--- src/rtl/cpu_param.sv ---
// cpu_param: parametrised single-issue, non-pipelined core.
// RUN executes the instruction at PC; MEM holds a registered data access until BUSYWAIT drops.
module cpu_param #(
    parameter int DATA_W = 8,
    parameter int NREGS  = 8,
    parameter int MEM_AW = 8
) (
    input  logic              CLK,
    input  logic              RESET,
    input  logic [31:0]       INSTRUCTION,
    input  logic              INSTR_BUSYWAIT,
    output logic [31:0]       PC,
    output logic              READ,
    output logic              WRITE,
    output logic [MEM_AW-1:0] ADDRESS,
    output logic [DATA_W-1:0] WRITE_DATA,
    input  logic [DATA_W-1:0] READ_DATA,
    input  logic              BUSYWAIT
);
    localparam int REG_AW = $clog2(NREGS);

    localparam logic [7:0] OP_LOADI = 8'h00;
    localparam logic [7:0] OP_MOV   = 8'h01;
    localparam logic [7:0] OP_ADD   = 8'h02;
    localparam logic [7:0] OP_SUB   = 8'h03;
    localparam logic [7:0] OP_AND   = 8'h04;
    localparam logic [7:0] OP_OR    = 8'h05;
    localparam logic [7:0] OP_J     = 8'h06;
    localparam logic [7:0] OP_BEQ   = 8'h07;
    localparam logic [7:0] OP_LWD   = 8'h08;
    localparam logic [7:0] OP_LWI   = 8'h09;
    localparam logic [7:0] OP_SWD   = 8'h0A;
    localparam logic [7:0] OP_SWI   = 8'h0B;
    localparam logic [7:0] OP_BNE   = 8'h0C;
    localparam logic [7:0] OP_SLL   = 8'h0D;
    localparam logic [7:0] OP_SRL   = 8'h0E;

    typedef enum logic {
        S_RUN,
        S_MEM
    } state_t;

    state_t state, state_next;

    logic [DATA_W-1:0] regs [NREGS];

    logic [7:0]        opcode;
    logic [REG_AW-1:0] rd, rs1, rs2;
    logic [DATA_W-1:0] rs1_val, rs2_val, imm_ext;
    logic [DATA_W-1:0] shl_res, shr_res, alu_res;
    logic [31:0]       shamt, pc_plus4, br_off, br_target, pc_next;
    logic              alu_we, is_mem, is_load, use_reg_addr;
    logic [MEM_AW-1:0] mem_addr;
    logic              reg_we;
    logic [DATA_W-1:0] reg_wd;
    logic              unused_bits;

    assign opcode  = INSTRUCTION[31:24];
    assign rd      = INSTRUCTION[16 +: REG_AW];
    assign rs1     = INSTRUCTION[8 +: REG_AW];
    assign rs2     = INSTRUCTION[0 +: REG_AW];
    assign rs1_val = regs[rs1];
    assign rs2_val = regs[rs2];
    assign imm_ext = DATA_W'($signed(INSTRUCTION[7:0]));

    assign unused_bits = ^INSTRUCTION;

    // Shift amounts of DATA_W or more flush the operand to zero.
    assign shamt   = {24'd0, INSTRUCTION[7:0]};
    assign shl_res = (shamt >= 32'(DATA_W)) ? '0 : rs1_val << shamt;
    assign shr_res = (shamt >= 32'(DATA_W)) ? '0 : rs1_val >> shamt;

    assign pc_plus4  = PC + 32'd4;
    assign br_off    = {{22{INSTRUCTION[23]}}, INSTRUCTION[23:16], 2'b00};
    assign br_target = pc_plus4 + br_off;

    always_comb begin
        alu_res      = '0;
        alu_we       = 1'b0;
        is_mem       = 1'b0;
        is_load      = 1'b0;
        use_reg_addr = 1'b0;
        pc_next      = pc_plus4;
        unique case (opcode)
            OP_LOADI: begin alu_res = imm_ext;           alu_we = 1'b1; end
            OP_MOV:   begin alu_res = rs2_val;           alu_we = 1'b1; end
            OP_ADD:   begin alu_res = rs1_val + rs2_val; alu_we = 1'b1; end
            OP_SUB:   begin alu_res = rs1_val + (~rs2_val + 1'b1); alu_we = 1'b1; end
            OP_AND:   begin alu_res = rs1_val & rs2_val; alu_we = 1'b1; end
            OP_OR:    begin alu_res = rs1_val | rs2_val; alu_we = 1'b1; end
            OP_SLL:   begin alu_res = shl_res;           alu_we = 1'b1; end
            OP_SRL:   begin alu_res = shr_res;           alu_we = 1'b1; end
            OP_J:     pc_next = br_target;
            OP_BEQ:   if (rs1_val == rs2_val) pc_next = br_target;
            OP_BNE:   if (rs1_val != rs2_val) pc_next = br_target;
            OP_LWD:   begin is_mem = 1'b1; is_load = 1'b1; use_reg_addr = 1'b1; end
            OP_LWI:   begin is_mem = 1'b1; is_load = 1'b1; end
            OP_SWD:   begin is_mem = 1'b1; use_reg_addr = 1'b1; end
            OP_SWI:   is_mem = 1'b1;
            default:  ;
        endcase
    end

    assign mem_addr = use_reg_addr ? MEM_AW'(rs2_val) : MEM_AW'(INSTRUCTION[7:0]);

    always_comb begin
        state_next = state;
        reg_we     = 1'b0;
        reg_wd     = alu_res;
        unique case (state)
            S_RUN: begin
                if (!INSTR_BUSYWAIT) begin
                    if (is_mem) state_next = S_MEM;
                    else        reg_we     = alu_we;
                end
            end
            S_MEM: begin
                // rd comes from the held instruction; READ marks a load in flight.
                if (!BUSYWAIT) begin
                    state_next = S_RUN;
                    reg_we     = READ;
                    reg_wd     = READ_DATA;
                end
            end
        endcase
    end

    always_ff @(posedge CLK) begin
        if (RESET) state <= S_RUN;
        else       state <= state_next;
    end

    always_ff @(posedge CLK) begin
        if (RESET) begin
            PC         <= '0;
            READ       <= 1'b0;
            WRITE      <= 1'b0;
            ADDRESS    <= '0;
            WRITE_DATA <= '0;
        end else if (state == S_RUN && !INSTR_BUSYWAIT) begin
            if (is_mem) begin
                READ       <= is_load;
                WRITE      <= !is_load;
                ADDRESS    <= mem_addr;
                WRITE_DATA <= rs1_val;
            end else begin
                PC <= pc_next;
            end
        end else if (state == S_MEM && !BUSYWAIT) begin
            READ  <= 1'b0;
            WRITE <= 1'b0;
            PC    <= pc_plus4;
        end
    end

    always_ff @(posedge CLK) begin
        if (RESET) begin
            for (int i = 0; i < NREGS; i++) regs[i] <= '0;
        end else if (reg_we) begin
            regs[rd] <= reg_wd;
        end
    end

endmodule

--- config.mk ---
export PLATFORM = asap7
export DESIGN_NAME = cpu_param
export DESIGN_NICKNAME = d
export VERILOG_FILES = /design/src/rtl/cpu_param.sv
export SDC_FILE = /design/constraint.sdc
export NUM_CORES = 1
export LEC_CHECK = 0
export BUFFER_PORTS_ARGS = -buffer_cell BUFx2_ASAP7_75t_R
export CORE_ASPECT_RATIO = 1.1
export CORE_MARGIN = 0.5
export CORE_UTILIZATION = 30
export CORNER = TC
export CTS_CLUSTER_DIAMETER = 40
export DETAILED_ROUTE_END_ITERATION = 8
export PLACE_DENSITY = 0.47
export SETUP_SLACK_MARGIN = 20.0
export SLEW_MARGIN = 0
export SYNTH_ARGS = -nofsm -noshare
export SYNTH_HDL_FRONTEND = slang
export SYNTH_SLANG_ARGS = --single-unit
export TNS_END_PERCENT = 50
--- constraint.sdc ---
# times in ps, capacitances in fF
create_clock -name CLK -period 2030 [get_ports CLK]
set_input_delay 406 -clock CLK [delete_from_list [all_inputs] [get_ports CLK]]
set_output_delay 406 -clock CLK [all_outputs]
set_load 1 [all_outputs]
### Word level (Yosys, flattened, before mapping)

Memories as Yosys holds them, arrays and structs flattened.
Cells that the tools add are included.

| operators by class | value |
|---|---|
| add/subtract/negate cells | 5 |
| $lt $le $gt $ge | 1 |
| equality and inequality tests | 18 |
| shift-type cells | 2 |
| muxes and demuxes | 37 |
| bitwise logic cells | 4 |
| reduce and logical (&&, ||, !) cells | 15 |

Operators by type and width:

| cell | number |
|---|---|
| 32-bit two-way mux | 5 |
| 32-bit one-hot mux with 3 select lines | 1 |
| 8-bit one-hot mux with 8 select lines | 1 |
| 8-bit by 4-bit equality test with 1-bit output, second input constant | 7 |
| 8-bit two-way mux | 6 |
| 32-bit by 3-bit adder with 32-bit output, second input constant | 1 |
| 32-bit adder | 1 |
| 8-bit by 3-bit equality test with 1-bit output, second input constant | 4 |
| 1-bit two-way mux | 21 |
| 8-bit adder | 2 |
| 8-bit by 2-bit equality test with 1-bit output, second input constant | 2 |
| 8-bit OR reduction | 2 |
| 8-bit by 1-bit adder with 8-bit output, second input constant | 1 |
| 8-bit bitwise AND | 1 |
| 8-bit by 1-bit equality test with 1-bit output, second input constant | 1 |
| 8-bit equality test | 1 |
| 8-bit by 4-bit greater-or-equal comparator with 1-bit output, second input constant | 1 |
| 8-bit logical NOT | 1 |
| 8-bit != test | 1 |
| 8-bit NOT | 1 |
| 8-bit bitwise OR | 1 |
| 8-bit by 8-bit << shifter with 8-bit output | 1 |
| 8-bit by 8-bit right shift with 8-bit output | 1 |
| 2-bit AND reduction | 3 |
| 9 further kinds | 15 |

| word-level totals | value |
|---|---|
| register bits after elaboration | 51 |
| memory bits (writable) | 64 |
| output and inout bits | 50 |
| word-level logic and storage cells | 89 |
| memories | 1 |

Memory list:

| name | words | width | read ports | clocked after memory_dff | write ports | RTL line | RTL |
|---|---|---|---|---|---|---|---|
| regs | 8 | 8 | 2 | 0 | 8 | 45 | `logic [DATA_W-1:0] regs [NREGS];` |

### Logic depth before layout (Yosys ltp)

Gate-level depths: netlist of run 1.

| depth | value |
|---|---|
| depth in word-level cells | 11 |
| depth in mapped cells | 21 |
| gate-level depth less buffers | 20 |

### Worst setup path before layout of run 1

No wires, ideal clock.

| path | value |
|---|---|
| kind | input to register |
| start | input port INSTRUCTION[0] |
| end | memory regs[0][5] |
| setup time | 5.7 ps |
| data arrival time | 989.6 ps |
| required time | 2024.3 ps |
| path slack | 1034.6 ps |
| stages on the path | 21 |
| buffers on the path | 3 |
| path through | BUFx2 > BUFx3 > BUFx2 > OA211x2 > OR3x1 > AND2x2 > INVx1 > AO21x1 > OAI21x1 > MAJx2 > FAx1 > FAx1 > INVx1 > FAx1 > INVx1 > AO221x1 > AO221x1 > AO221x1 > AO221x1 > OA21x2 > OA21x2 |

RTL lines:

| what | RTL line | RTL |
|---|---|---|
| from (decl) | 10 | `input logic [31:0] INSTRUCTION,` |
| to (decl) | 45 |  |

==> results of run 1 <==
[tightest hold or removal path, delay by kind of cell, from the launching register on]
kind	cells	cell delay [ps]
AO/OA/AOI/OAI	2	26
flip-flops	1	53
[per-stage QoR]
step | hold slack, ps | setup WS [ps] | util (%) | cell area, sq um
floorplan | 65.9 | 1035 | - | 165
global placement | 66.9 | 850 | 30.9 | 168
detailed placement | 67.1 | 849 | 30.9 | 168
CTS | 67.4 | 927 | 32.3 | 175
global route | 68.7 | 896 | 32.3 | 175
finish | 66.8 | 922 | 32.3 | 175
[metal layers]
metal,part of all wire (%),wire [um],vias up,track usage (%)
M1,-,-,4996,-
M2,43,1900,7398,21.8
M3,50,2240,636,18.7
M4,5.9,265,65,1.84
M5,1.2,52,0,1.62
M6,0,0,0,0
M7,0,0,-,0
[power by group through the flow]
stage,clock [mW],sequential (mW),combinational [mW]
2_1_floorplan,0,0.0701,0.0456
3_3_place_gp,0,0.0714,0.0508
3_5_place_dp,0,0.0714,0.0510
4_1_cts,0.108,0.0697,0.0511
5_1_grt,0.111,0.0697,0.0534
6_report,0.106,0.0697,0.0511
[cells by family (layout without fill, tap and decap cells)]
logic type | count (synthesis) | after routing | share of synthesized area, %
other | 1 | 2 | 0.0265
XOR/XNOR | 76 | 76 | 7.42
AO/OA/AOI/OAI | 513 | 513 | 37.1
buffers and inverters | 247 | 250 | 9.04
AND/OR/NAND/NOR | 431 | 431 | 24.5
flip-flops | 113 | 113 | 20.0
adder cells (fa/ha/maj) | 20 | 20 | 1.95
[layout make-up]
type                    count  area share, %
clock buffers              25           3.90
clock inverters             6          0.267
inverters                 126           3.16
multi-input cells        1040           66.8
flip-flops and latches    113           18.8
well taps                 180           3.00
tie cells                   2         0.0500
repair buffers             93           3.94
[final timing paths]
| check | startpoint | endpoint | depth (start not counted) |
|---|---|---|---|
| worst min register to register | regs[4][3] | regs[4][3] | 2 |
| worst max-delay path | INSTRUCTION[1] | regs[5][5] | 20 |
| worst max register to register | PC[2] | PC[31] | 11 |
| worst min-delay path | regs[4][3] | regs[4][3] | 2 |
[synthesized netlist by cell type, types with 28 or more instances]
| library cell | count |
|---|---|
| XNOR2x2_ASAP7_75t_R | 57 |
| NOR2x1_ASAP7_75t_R | 39 |
| OA211x2_ASAP7_75t_R | 95 |
| OA21x2_ASAP7_75t_R | 117 |
| DFFHQNx1_ASAP7_75t_R | 113 |
| AND3x1_ASAP7_75t_R | 36 |
| OR3x1_ASAP7_75t_R | 73 |
| AO21x1_ASAP7_75t_R | 73 |
| NAND2x1_ASAP7_75t_R | 113 |
| OR4x1_ASAP7_75t_R | 28 |
| BUFx2_ASAP7_75t_R | 104 |
| OAI21x1_ASAP7_75t_R | 87 |
| AND2x2_ASAP7_75t_R | 57 |
| AO221x1_ASAP7_75t_R | 34 |
| INVx1_ASAP7_75t_R | 126 |
| OR2x2_ASAP7_75t_R | 34 |
[cells in the final DEF (no fill, tap or decap), types with 36 or more instances in the layout]
master,synthesis,final
INVx1_ASAP7_75t_R,126,125
BUFx2_ASAP7_75t_R,104,87
NAND2x1_ASAP7_75t_R,113,113
OA211x2_ASAP7_75t_R,95,95
OAI21x1_ASAP7_75t_R,87,87
DFFHQNx1_ASAP7_75t_R,113,113
AND2x2_ASAP7_75t_R,57,57
OA21x2_ASAP7_75t_R,117,117
XNOR2x2_ASAP7_75t_R,57,57
NOR2x1_ASAP7_75t_R,39,39
AO21x1_ASAP7_75t_R,73,73
OR3x1_ASAP7_75t_R,73,73
AND3x1_ASAP7_75t_R,36,36
[flip-flops by register name, indices dropped and copies added (netlist names)]
register    flops
state           1
WRITE           1
PC             30
READ            1
ADDRESS         8
regs           64
WRITE_DATA      8
==> reports/summary.json, run 1 <==
{
  "io_buffers": {"value": 86},
  "vdd.ir_drop.worst": {"value": 0.418, "unit": "mV"},
  "final-setup-viol-count": {"value": 0},
  "die_width": {"value": 23.3, "unit": "um"},
  "remaining_number_of_nets_flagged_by_the_antenna_check_after_routing": {"value": 0},
  "post-synth-top-area-cell": {"value": "DFFHQNx1_ASAP7_75t_R"},
  "drive_above_1_share": {"value": 39.9, "unit": "%"},
  "synth-seq-area-share": {"value": 20.0, "unit": "%"},
  "detailedRoute.firstIterationViolations": {"value": 279},
  "post-cts-setup-buffer-count": {"value": 0},
  "cts_buffers": {"value": 17},
  "synth_top_area_share": {"value": 20.0, "unit": "%"},
  "count_of_inserted_antenna_diode_cells": {"value": 0},
  "register_area": {"value": 33.0, "unit": "sq um"},
  "area_growth": {"value": 6.13, "unit": "%"},
  "clk_transition_reported_paths": {"value": 11, "unit": "ps"},
  "finish.net_count": {"value": 1445},
  "maxCapViolations": {"value": 0},
  "clock_power_share": {"value": 46.8, "unit": "%"},
  "yosys-top-cells-area": {"value": "DFFHQNx1_ASAP7_75t_R, OA21x2_ASAP7_75t_R, OA211x2_ASAP7_75t_R"},
  "largest_fanout_of_any_net_on_the_critical_path": {"value": 31},
  "post_layout_nonfiller_instances": {"value": 1585},
  "cp_data_required_time": {"value": 2100, "unit": "ps"},
  "ioPinCount": {"value": 94},
  "power.share.switching": {"value": 28.0, "unit": "%"},
  "detail_route.drc_violations": {"value": 0},
  "total_power": {"value": 0.227, "unit": "mW"},
  "yosys.cell_types.count": {"value": 46},
  "finalWorstPathRequiredPeriod": {"value": 1108, "unit": "ps"},
  "synthFlopType": {"value": "DFFHQNx1_ASAP7_75t_R"},
  "htree_levels": {"value": 4},
  "clock-root-buffer": {"value": "BUFx8_ASAP7_75t_R"},
  "largest_clock_skew_in_the_final_design": {"value": 10.5, "unit": "ps"},
  "post_cts_hold_buffer_count": {"value": 0},
  "finalWeightedCongestion": {"value": 0.549},
  "die_y": {"value": 25.6, "unit": "um"},
  "cellPowerDensity": {"value": 1300, "unit": "mW/mm^2"},
  "synthCells": {"value": 1401},
  "routedWlPerCell": {"value": 2.81, "unit": "um"},
  "endpoint_kind": {"value": "flip-flop"},
  "route.final.wire_length": {"value": 4.46, "unit": "mm"},
  "cts-root-to-sink-buffers": {"value": 2},
  "dieArea": {"value": 597, "unit": "sq um"},
  "seq_power_share": {"value": 30.7, "unit": "%"},
  "power.combinational.fraction": {"value": 22.5, "unit": "%"},
  "worst-path-buf-inv": {"value": 5},
  "placed_cells": {"value": 1554},
  "critical-path-slowest-cell": {"value": "INVx1_ASAP7_75t_R"},
  "insertion_delay": {"value": 84, "unit": "ps"},
  "worst_pin_slew": {"value": 227, "unit": "ps"},
  "clock-sinks": {"value": 113},
  "grt_max_degree": {"value": 64},
  "min_period_over_period": {"value": 54.6, "unit": "%"},
  "post_cts_resized": {"value": 0},
  "syn-cell-area": {"value": 165, "unit": "sq um"},
  "power.leakage": {"value": 166, "unit": "nW"},
  "ff2ff_setup_slack": {"value": 1368, "unit": "ps"},
  "grt_setup_unrepaired": {"value": "false"},
  "outcome": {"value": "finished, final reports clean"},
  "cts_tree": {"value": "built"},
  "critical_path.max_stage_delay": {"value": 114, "unit": "ps"},
  "p_int": {"value": 0.163, "unit": "mW"},
  "num-fill-cells": {"value": 2587},
  "synth_warnings": {"value": 1},
  "critical_path.startpoint_type": {"value": "input pin"},
  "grt_pass1_vias": {"value": 11500},
  "drt-pass1-iter-count": {"value": 5},
  "combined_area_of_the_multi_input_logic_cells": {"value": 117, "unit": "sq um"},
  "detailedPlacementHpwl": {"value": 3.18, "unit": "mm"},
  "worst-setup-path-type": {"value": "input pin to flip-flop"},
  "grt_pass1_wl": {"value": 6.62, "unit": "mm"},
  "synth.ff_latch_count": {"value": 113},
  "min-delay-path-class": {"value": "flip-flop to flip-flop"},
  "switching_power_of_the_nets": {"value": 0.0636, "unit": "mW"},
  "hold_violations": {"value": 0},
  "cp_delay_by_family_top": {"value": "compound AO/OA/AOI/OAI gates"},
  "vias": {"value": 13100},
  "setup_tns": {"value": 0, "unit": "ps"},
  "slew_headroom": {"value": 28.9, "unit": "%"},
  "synth_area_per_cell": {"value": 0.118, "unit": "sq um"},
  "num_rows": {"value": 90},
  "grtUsageTotal": {"value": 9.08, "unit": "%"},
  "slew_violations": {"value": 0},
  "critical_path.cell_chain": {"value": "BUFx2, INVx1, OA211x2, OR3x1, AND2x2, INVx1, AO21x1, OAI21x1, MAJx2, FAx1, FAx1, INVx1, FAx1, INVx1, AO221x1, AO221x1, AO221x1, AO221x1, OA21x2, OA21x2"},
  "globalRouteOverflowTotal": {"value": 0},
  "start_util": {"value": 30.4, "unit": "%"},
  "crit_arrival": {"value": 1178, "unit": "ps"},
  "asyncSetResetFlopFracSynth": {"value": 0, "unit": "%"},
  "maxClockFrequency": {"value": 902, "unit": "MHz"},
  "route.detailed.vias_per_inst": {"value": 8.26},
  "core_area": {"value": 542, "unit": "sq um"}
}
(Power assumes the default switching activity.)
==> run 2: changes to the inputs <==
--- a/config.mk
+++ b/config.mk
@@ -12,7 +12,7 @@
 export CORNER = TC
 export CTS_CLUSTER_DIAMETER = 40
 export DETAILED_ROUTE_END_ITERATION = 8
-export PLACE_DENSITY = 0.47
+export PLACE_DENSITY = 0.48
 export SETUP_SLACK_MARGIN = 20.0
 export SLEW_MARGIN = 0
 export SYNTH_ARGS = -nofsm -noshare
==> constraint.sdc (replaced) <==
# times in ps, capacitances in fF
create_clock -name CLK -period 1000 [get_ports CLK]
set_input_delay 200 -clock CLK [delete_from_list [all_inputs] [get_ports CLK]]
set_output_delay 200 -clock CLK [all_outputs]
set_load 1 [all_outputs]
==> run 2 against run 1 <==
Compared with the run above:
- utilization rose by 0.075 points
- clock skew fell by 3.0 ps
- clock power rose by 110%
- critical path type unchanged
- largest cell class unchanged
- highest routed layer unchanged
==> reports/summary.json, run 2 (synthesis results as in run 1) <==
{
  "outcome": {"value": "finished, final reports clean"},
  "worst_pin_slew": {"value": 211, "unit": "ps", "change": "-16.2 ps"},
  "drt-pass1-iter-count": {"value": 5, "change": "unchanged"},
  "critical_path.startpoint_type": {"value": "input pin"},
  "grt_max_degree": {"value": 49, "change": "-23%"},
  "endpoint_kind": {"value": "flip-flop"},
  "total_power": {"value": 0.463, "unit": "mW", "change": "+100%"},
  "slew_violations": {"value": 0, "change": "unchanged"},
  "detail_route.drc_violations": {"value": 0, "change": "unchanged"},
  "post_cts_hold_buffer_count": {"value": 0, "change": "unchanged"},
  "finish.net_count": {"value": 1449, "change": "+0.28%"},
  "min-delay-path-class": {"value": "flip-flop to flip-flop"},
  "cpMostUsedCell": {"value": "AO221x1_ASAP7_75t_R"},
  "finalWeightedCongestion": {"value": 0.559, "change": "+1.8%"},
  "critical_path.cell_chain": {"value": "BUFx2, INVx1, OAI21x1, AO21x1, OA21x2, NAND2x1, AO21x1, OAI21x1, MAJx2, FAx1, FAx1, INVx1, FAx1, INVx1, AO221x1, AO221x1, AO221x1, AO221x1, OA21x2, OA21x2"},
  "insertion_delay": {"value": 82, "unit": "ps", "change": "-2 ps"},
  "cts_tree": {"value": "built"},
  "largest_fanout_of_any_net_on_the_critical_path": {"value": 38, "change": "+23%"},
  "seq_power_share": {"value": 30.6, "unit": "%", "change": "about the same"},
  "grt_pass1_wl": {"value": 6.53, "unit": "mm", "change": "-1.3%"},
  "cellPowerDensity": {"value": 2640, "unit": "mW/mm^2", "change": "+100%"},
  "worst-setup-path-type": {"value": "input pin to flip-flop"},
  "post_layout_nonfiller_instances": {"value": 1590, "change": "+0.32%"},
  "detail_route.wirelength.m2": {"value": 1.88, "unit": "mm", "change": "-1.1%"},
  "min_period_over_period": {"value": 78.8, "unit": "%"},
  "m4_wirelength": {"value": 290, "unit": "um", "change": "+9.4%"},
  "clock-sinks": {"value": 113, "change": "unchanged"},
  "post_cts_resized": {"value": 0, "change": "unchanged"},
  "remaining_number_of_nets_flagged_by_the_antenna_check_after_routing": {"value": 0, "change": "unchanged"},
  "globalRouteOverflowTotal": {"value": 0, "change": "unchanged"},
  "maxCapViolations": {"value": 0, "change": "unchanged"},
  "crit_arrival": {"value": 854, "unit": "ps", "change": "-324 ps"},
  "area_growth": {"value": 6.38, "unit": "%"},
  "grt_pass1_vias": {"value": 11500, "change": "-0.18%"},
  "htree_levels": {"value": 4, "change": "unchanged"},
  "io_buffers": {"value": 86, "change": "unchanged"},
  "detailedPlacementHpwl": {"value": 3.20, "unit": "mm", "change": "+0.93%"},
  "top_register": {"value": "regs"},
  "core_area": {"value": 542, "unit": "sq um", "change": "unchanged"},
  "route.final.wire_length": {"value": 4.40, "unit": "mm", "change": "-1.4%"},
  "power.combinational.fraction": {"value": 22.3, "unit": "%", "change": "-0.2 points"},
  "routedWlPerCell": {"value": 2.76, "unit": "um", "change": "-1.7%"},
  "final_cell_mix": {"value": "INVx1_ASAP7_75t_R, OA21x2_ASAP7_75t_R, DFFHQNx1_ASAP7_75t_R, NAND2x1_ASAP7_75t_R, OA211x2_ASAP7_75t_R"},
  "critical-path-slowest-cell": {"value": "INVx1_ASAP7_75t_R"},
  "setup_tns": {"value": 0, "unit": "ps", "change": "unchanged"},
  "die_y": {"value": 25.6, "unit": "um", "change": "unchanged"},
  "switching_power_of_the_nets": {"value": 0.134, "unit": "mW", "change": "+110%"},
  "slew_headroom": {"value": 34.0, "unit": "%", "change": "+5.1 points"},
  "registers_with_the_most_flip_flops": {"value": "regs: 64 flops, PC: 30 flops"},
  "cts-root-to-sink-buffers": {"value": 2, "change": "unchanged"},
  "final_cell_area": {"value": 175, "unit": "sq um", "change": "+0.23%"},
  "placed_cells": {"value": 1558, "change": "+0.26%"},
  "maxClockFrequency": {"value": 1270, "unit": "MHz"},
  "finalWorstPathRequiredPeriod": {"value": 788, "unit": "ps"},
  "dieArea": {"value": 597, "unit": "sq um", "change": "unchanged"},
  "final-setup-viol-count": {"value": 0, "change": "unchanged"},
  "drive_above_1_share": {"value": 40.1, "unit": "%", "change": "+0.21 points"},
  "post-cts-setup-buffer-count": {"value": 0, "change": "unchanged"},
  "die_width": {"value": 23.3, "unit": "um", "change": "unchanged"},
  "num-fill-cells": {"value": 2622, "change": "+1.4%"},
  "cp_data_required_time": {"value": 1067, "unit": "ps", "change": "-1033 ps"},
  "count_of_inserted_antenna_diode_cells": {"value": 0, "change": "unchanged"},
  "flip_flop_count_of_the_largest_register_all_copies_and_words_added": {"value": 64, "change": "unchanged"},
  "post_dp_cell_area": {"value": 168, "unit": "sq um", "change": "+0.21%"},
  "routed-wl-m3": {"value": 2.16, "unit": "mm", "change": "-3.6%"},
  "detailedRoute.firstIterationViolations": {"value": 313, "change": "+12%"},
  "vias": {"value": 13200, "change": "+0.55%"},
  "commonest_non_fill_non_tap_cell_in_the_layout": {"value": "INVx1_ASAP7_75t_R"},
  "critical_path.max_stage_delay": {"value": 74, "unit": "ps", "change": "-40 ps"},
  "route.detailed.vias_per_inst": {"value": 8.28, "change": "+0.23%"},
  "clk_transition_reported_paths": {"value": 12, "unit": "ps", "change": "about the same"},
  "cts_buffers": {"value": 17, "change": "unchanged"},
  "power.leakage": {"value": 166, "unit": "nW", "change": "+0.28%"},
  "grt_setup_unrepaired": {"value": "false"},
  "p_int": {"value": 0.329, "unit": "mW", "change": "+100%"},
  "clock_power_share": {"value": 47.1, "unit": "%", "change": "+0.3 points"},
  "route.top_layer_used": {"value": "M5"},
  "start_util": {"value": 30.4, "unit": "%", "change": "unchanged"},
  "grtUsageTotal": {"value": 8.93, "unit": "%", "change": "-0.14 points"},
  "hold_violations": {"value": 0, "change": "unchanged"},
  "vdd.ir_drop.worst": {"value": 1.18, "unit": "mV", "change": "+180%"},
  "power.share.switching": {"value": 28.9, "unit": "%", "change": "+0.95 points"},
  "clock-root-buffer": {"value": "BUFx8_ASAP7_75t_R"},
  "num_rows": {"value": 90, "change": "unchanged"},
  "ioPinCount": {"value": 94, "change": "unchanged"},
  "largest_clock_skew_in_the_final_design": {"value": 7.51, "unit": "ps", "change": "-2.96 ps"}
}
==> run 2: cell types whose count changed in the layout (fill, tap and decap cells not counted) <==
| cell | change |
|---|---|
| BUFx10_ASAP7_75t_R | -1 |
| BUFx2_ASAP7_75t_R | -1 |
| BUFx3_ASAP7_75t_R | +4 |
| INVx5_ASAP7_75t_R | +4 |
| INVx3_ASAP7_75t_R | -1 |
==> run 2: worst paths after layout <==
check                                     from    endpoint  slack (ps)  cells past startpoint
worst min-delay path                regs[4][7]  regs[4][7]          67                      2
worst max register to register           PC[2]      PC[31]         344                     11
worst min register to register      regs[4][7]  regs[4][7]          67                      2
worst max-delay path            INSTRUCTION[0]  regs[4][5]         212                     20
==> run 2: critical path, delay by kind of cell <==
family	cells	cell delay [ps]
buffers and inverters	4	173
AO/OA/AOI/OAI	11	303
adder cells (fa/ha/maj)	4	137
AND/OR/NAND/NOR	1	29
==> run 2: per-layer routing <==
metal	up-vias	track usage, %
M7	-	0
M6	0	0
M1	5004	-
M4	56	2.03
M5	0	1.82
M3	648	17.9
M2	7459	21.5
==> run 2: layout make-up <==
cell class,count,area [sq um],area share [%]
timing repair buffer,97,7.25,4.13
tap,180,5.25,2.99
clock inverter,9,0.802,0.457
sequential,113,33.0,18.8
inverter,126,5.53,3.15
tie,2,0.0875,0.0499
clock buffer,23,6.55,3.73
multi-input combinational,1040,117,66.7
==> run 2: power groups by stage <==
| stage | combinational [mW] | clock, mW | sequential [mW] |
|---|---|---|---|
| 6_report | 0.103 | 0.218 | 0.141 |
| 5_1_grt | 0.108 | 0.226 | 0.141 |
| 4_1_cts | 0.103 | 0.221 | 0.141 |
| 3_5_place_dp | 0.103 | 0 | 0.145 |
| 3_3_place_gp | 0.103 | 0 | 0.145 |
| 2_1_floorplan | 0.0924 | 0 | 0.142 |
==> run 2: through the flow <==
| stage | hold slack (ps) | setup WS [ps] | util (%) |
|---|---|---|---|
| after floorplan | 65.9 | 211 | - |
| after global placement | 66.9 | 140 | 31.0 |
| after detailed placement | 67.2 | 139 | 31.0 |
| after CTS | 67.4 | 216 | 32.3 |
| after global routing | 67.9 | 181 | 32.3 |
| final | 67.1 | 212 | 32.3 |
==> run 3: changes to the inputs <==
==> constraint.sdc (replaced) <==
# times in ps, capacitances in fF
create_clock -name CLK -period 710 [get_ports CLK]
set_input_delay 142 -clock CLK [delete_from_list [all_inputs] [get_ports CLK]]
set_output_delay 142 -clock CLK [all_outputs]
set_load 1 [all_outputs]
==> run 3 against run 2 <==
Compared with the run above:
- cell count grew 3.4%
- routed wire length increased by 1.7%
- final area rose by 3.8%
- register-to-register slack got worse by 230 ps
- clock power increased by 60%
- critical path depth grew 1
- critical path type unchanged
- first-iteration DRC count decreased by 6.7%
- flip-flop and latch count did not move
- total power grew 52%
- non-clock buffer count up 54
- global-route usage increased by 0.17 points
==> reports/summary.json, run 3 (synthesis results as in run 1) <==
{
  "registers_with_the_most_flip_flops": {"value": "regs: 64 flops, PC: 30 flops"},
  "slew_violations": {"value": 0, "change": "unchanged"},
  "start_util": {"value": 30.4, "unit": "%", "change": "unchanged"},
  "core_area": {"value": 542, "unit": "sq um", "change": "unchanged"},
  "cellPowerDensity": {"value": 3860, "unit": "mW/mm^2", "change": "+46%"},
  "route.detailed.vias_per_inst": {"value": 8.17, "change": "-1.4%"},
  "num_rows": {"value": 90, "change": "unchanged"},
  "post-cts-setup-buffer-count": {"value": 0, "change": "unchanged"},
  "holdWs": {"value": 67.1, "unit": "ps", "change": "-0.0819 ps"},
  "post_cts_hold_buffer_count": {"value": 0, "change": "unchanged"},
  "hold_violations": {"value": 0, "change": "unchanged"},
  "final-setup-viol-count": {"value": 0, "change": "unchanged"},
  "io_buffers": {"value": 86, "change": "unchanged"},
  "vdd.ir_drop.worst": {"value": 1.37, "unit": "mV", "change": "+15%"},
  "insertion_delay": {"value": 83, "unit": "ps", "change": "+2 ps"},
  "grt_pass1_vias": {"value": 11600, "change": "+1.4%"},
  "post_cts_resized": {"value": 0, "change": "unchanged"},
  "area_growth": {"value": 10.4, "unit": "%"},
  "min_period_over_period": {"value": 90.0, "unit": "%"},
  "dieArea": {"value": 597, "unit": "sq um", "change": "unchanged"},
  "pre_cts_ws": {"value": -4.57, "unit": "ps", "change": "-144 ps"},
  "maxClockFrequency": {"value": 1570, "unit": "MHz"},
  "largest_fanout_of_any_net_on_the_critical_path": {"value": 9, "change": "-76%"},
  "power.leakage": {"value": 176, "unit": "nW", "change": "+5.8%"},
  "outcome": {"value": "finished, final reports clean"},
  "largest_clock_skew_in_the_final_design": {"value": 8.25, "unit": "ps", "change": "+0.740 ps"},
  "worst_slack": {"value": 71.0, "unit": "ps", "change": "-141 ps"},
  "die_width": {"value": 23.3, "unit": "um", "change": "unchanged"},
  "globalRouteOverflowTotal": {"value": 0, "change": "unchanged"},
  "top_register": {"value": "regs"},
  "critical_path.startpoint_type": {"value": "input pin"},
  "clk_transition_reported_paths": {"value": 12, "unit": "ps", "change": "about the same"},
  "worst-setup-path-type": {"value": "input pin to flip-flop"},
  "grtUsageTotal": {"value": 9.11, "unit": "%", "change": "+0.17 points"},
  "route.final.wire_length": {"value": 4.47, "unit": "mm", "change": "+1.7%"},
  "m4_wirelength": {"value": 335, "unit": "um", "change": "+16%"},
  "crit_arrival": {"value": 708, "unit": "ps", "change": "-146 ps"},
  "detailedRoute.firstIterationViolations": {"value": 292, "change": "-6.7%"},
  "clock-sinks": {"value": 113, "change": "unchanged"},
  "routedWlPerCell": {"value": 2.72, "unit": "um", "change": "-1.7%"},
  "setup_tns": {"value": 0, "unit": "ps", "change": "unchanged"},
  "grt_max_degree": {"value": 61, "change": "+24%"},
  "num-fill-cells": {"value": 2668, "change": "+1.8%"},
  "detail_route.drc_violations": {"value": 0, "change": "unchanged"},
  "finalWeightedCongestion": {"value": 0.560, "change": "about the same"},
  "maxCapViolations": {"value": 0, "change": "unchanged"},
  "cp_data_required_time": {"value": 780, "unit": "ps", "change": "-287 ps"},
  "cts_tree": {"value": "built"},
  "htree_levels": {"value": 4, "change": "unchanged"},
  "count_of_inserted_antenna_diode_cells": {"value": 0, "change": "unchanged"},
  "remaining_number_of_nets_flagged_by_the_antenna_check_after_routing": {"value": 0, "change": "unchanged"},
  "cts-root-to-sink-buffers": {"value": 2, "change": "unchanged"},
  "die_y": {"value": 25.6, "unit": "um", "change": "unchanged"},
  "clock-root-buffer": {"value": "BUFx8_ASAP7_75t_R"},
  "grt_pass1_wl": {"value": 6.65, "unit": "mm", "change": "+1.7%"},
  "worst_pin_slew": {"value": 191, "unit": "ps", "change": "-20.0 ps"},
  "slew_headroom": {"value": 40.3, "unit": "%", "change": "+6.3 points"},
  "post-route-util": {"value": 33.6, "unit": "%", "change": "+1.2 points"},
  "flip_flop_count_of_the_largest_register_all_copies_and_words_added": {"value": 64, "change": "unchanged"},
  "drt-pass1-iter-count": {"value": 4, "change": "-1"},
  "ioPinCount": {"value": 94, "change": "unchanged"},
  "min-delay-path-class": {"value": "flip-flop to flip-flop"},
  "detailedPlacementHpwl": {"value": 3.38, "unit": "mm", "change": "+5.3%"},
  "commonest_non_fill_non_tap_cell_in_the_layout": {"value": "INVx1_ASAP7_75t_R"},
  "finish.net_count": {"value": 1503, "change": "+3.7%"},
  "vias": {"value": 13400, "change": "+2.0%"},
  "routed-wl-m3": {"value": 2.20, "unit": "mm", "change": "+2.2%"},
  "finalWorstPathRequiredPeriod": {"value": 639, "unit": "ps"},
  "cts_buffers": {"value": 17, "change": "unchanged"},
  "grt_setup_unrepaired": {"value": "false"},
  "drive_above_1_share": {"value": 42.4, "unit": "%", "change": "+2.3 points"},
  "final_cell_mix": {"value": "INVx1_ASAP7_75t_R, OA21x2_ASAP7_75t_R, DFFHQNx1_ASAP7_75t_R"},
  "detail_route.wirelength.m2": {"value": 1.87, "unit": "mm", "change": "-0.43%"},
  "endpoint_kind": {"value": "flip-flop"}
}
run 3: final cells by class:
class	instances	area, sq um	share of cell area, %
multi-input combinational	1040	117	64.3
clock buffer	27	7.98	4.38
clock inverter	5	0.496	0.273
timing repair buffer	151	12.6	6.90
tap	180	5.25	2.89
inverter	126	5.55	3.05
sequential	113	33.0	18.1
tie	2	0.0875	0.0481
run 3: path summary, 6_finish.rpt:
path,slack [ps],end,from,cells after the start
setup / recovery,71,regs[4][5],INSTRUCTION[9],21
setup reg to reg,111,regs[4][5],regs[3][0],20
hold reg to reg,67,regs[4][6],regs[4][6],2
hold / removal,67,regs[4][6],regs[4][6],2
run 3: critical path, cell delays in order:
cell,delay [ps]
BUFx2_ASAP7_75t_R,28
INVx1_ASAP7_75t_R,20
OA211x2_ASAP7_75t_R,41
OR3x1_ASAP7_75t_R,35
AND2x4_ASAP7_75t_R,24
INVx1_ASAP7_75t_R,13
NAND2x2_ASAP7_75t_R,11
BUFx3_ASAP7_75t_R,21
OAI21x1_ASAP7_75t_R,14
MAJx2_ASAP7_75t_R,28
FAx1_ASAP7_75t_R,28
FAx1_ASAP7_75t_R,37
INVx1_ASAP7_75t_R,22
FAx1_ASAP7_75t_R,39
INVx1_ASAP7_75t_R,12
AO221x1_ASAP7_75t_R,30
AO221x1_ASAP7_75t_R,31
AO221x1_ASAP7_75t_R,32
AO221x1_ASAP7_75t_R,33
OA21x2_ASAP7_75t_R,30
OA21x2_ASAP7_75t_R,31
run 3: layer usage:
| layer | part of all wire, % | up-vias | global-route usage (%) |
|---|---|---|---|
| M7 | 0 | - | 0 |
| M6 | 0 | 0 | 0 |
| M5 | 1.3 | 0 | 1.65 |
| M4 | 7.5 | 64 | 2.32 |
| M3 | 49 | 658 | 18.3 |
| M2 | 42 | 7588 | 21.9 |
| M1 | - | 5114 | - |
run 3: metrics by stage:
| stage | cells | area, sq um | power, mW |
|---|---|---|---|
| 6_report | 1644 | 182 | 0.703 |
| 5_1_grt | 1644 | 182 | 0.721 |
| 4_1_cts | 1644 | 182 | 0.707 |
| 3_5_place_dp | 1612 | 173 | 0.359 |
| 3_3_place_gp | 1612 | 173 | 0.358 |
| 2_1_floorplan | 1402 | 165 | 0.332 |
run 3: power breakdown:
| group | switching, mW | internal [mW] |
|---|---|---|
| Clock | 0.106 | 0.243 |
| Sequential | 0.00539 | 0.194 |
| Combinational | 0.0789 | 0.0757 |
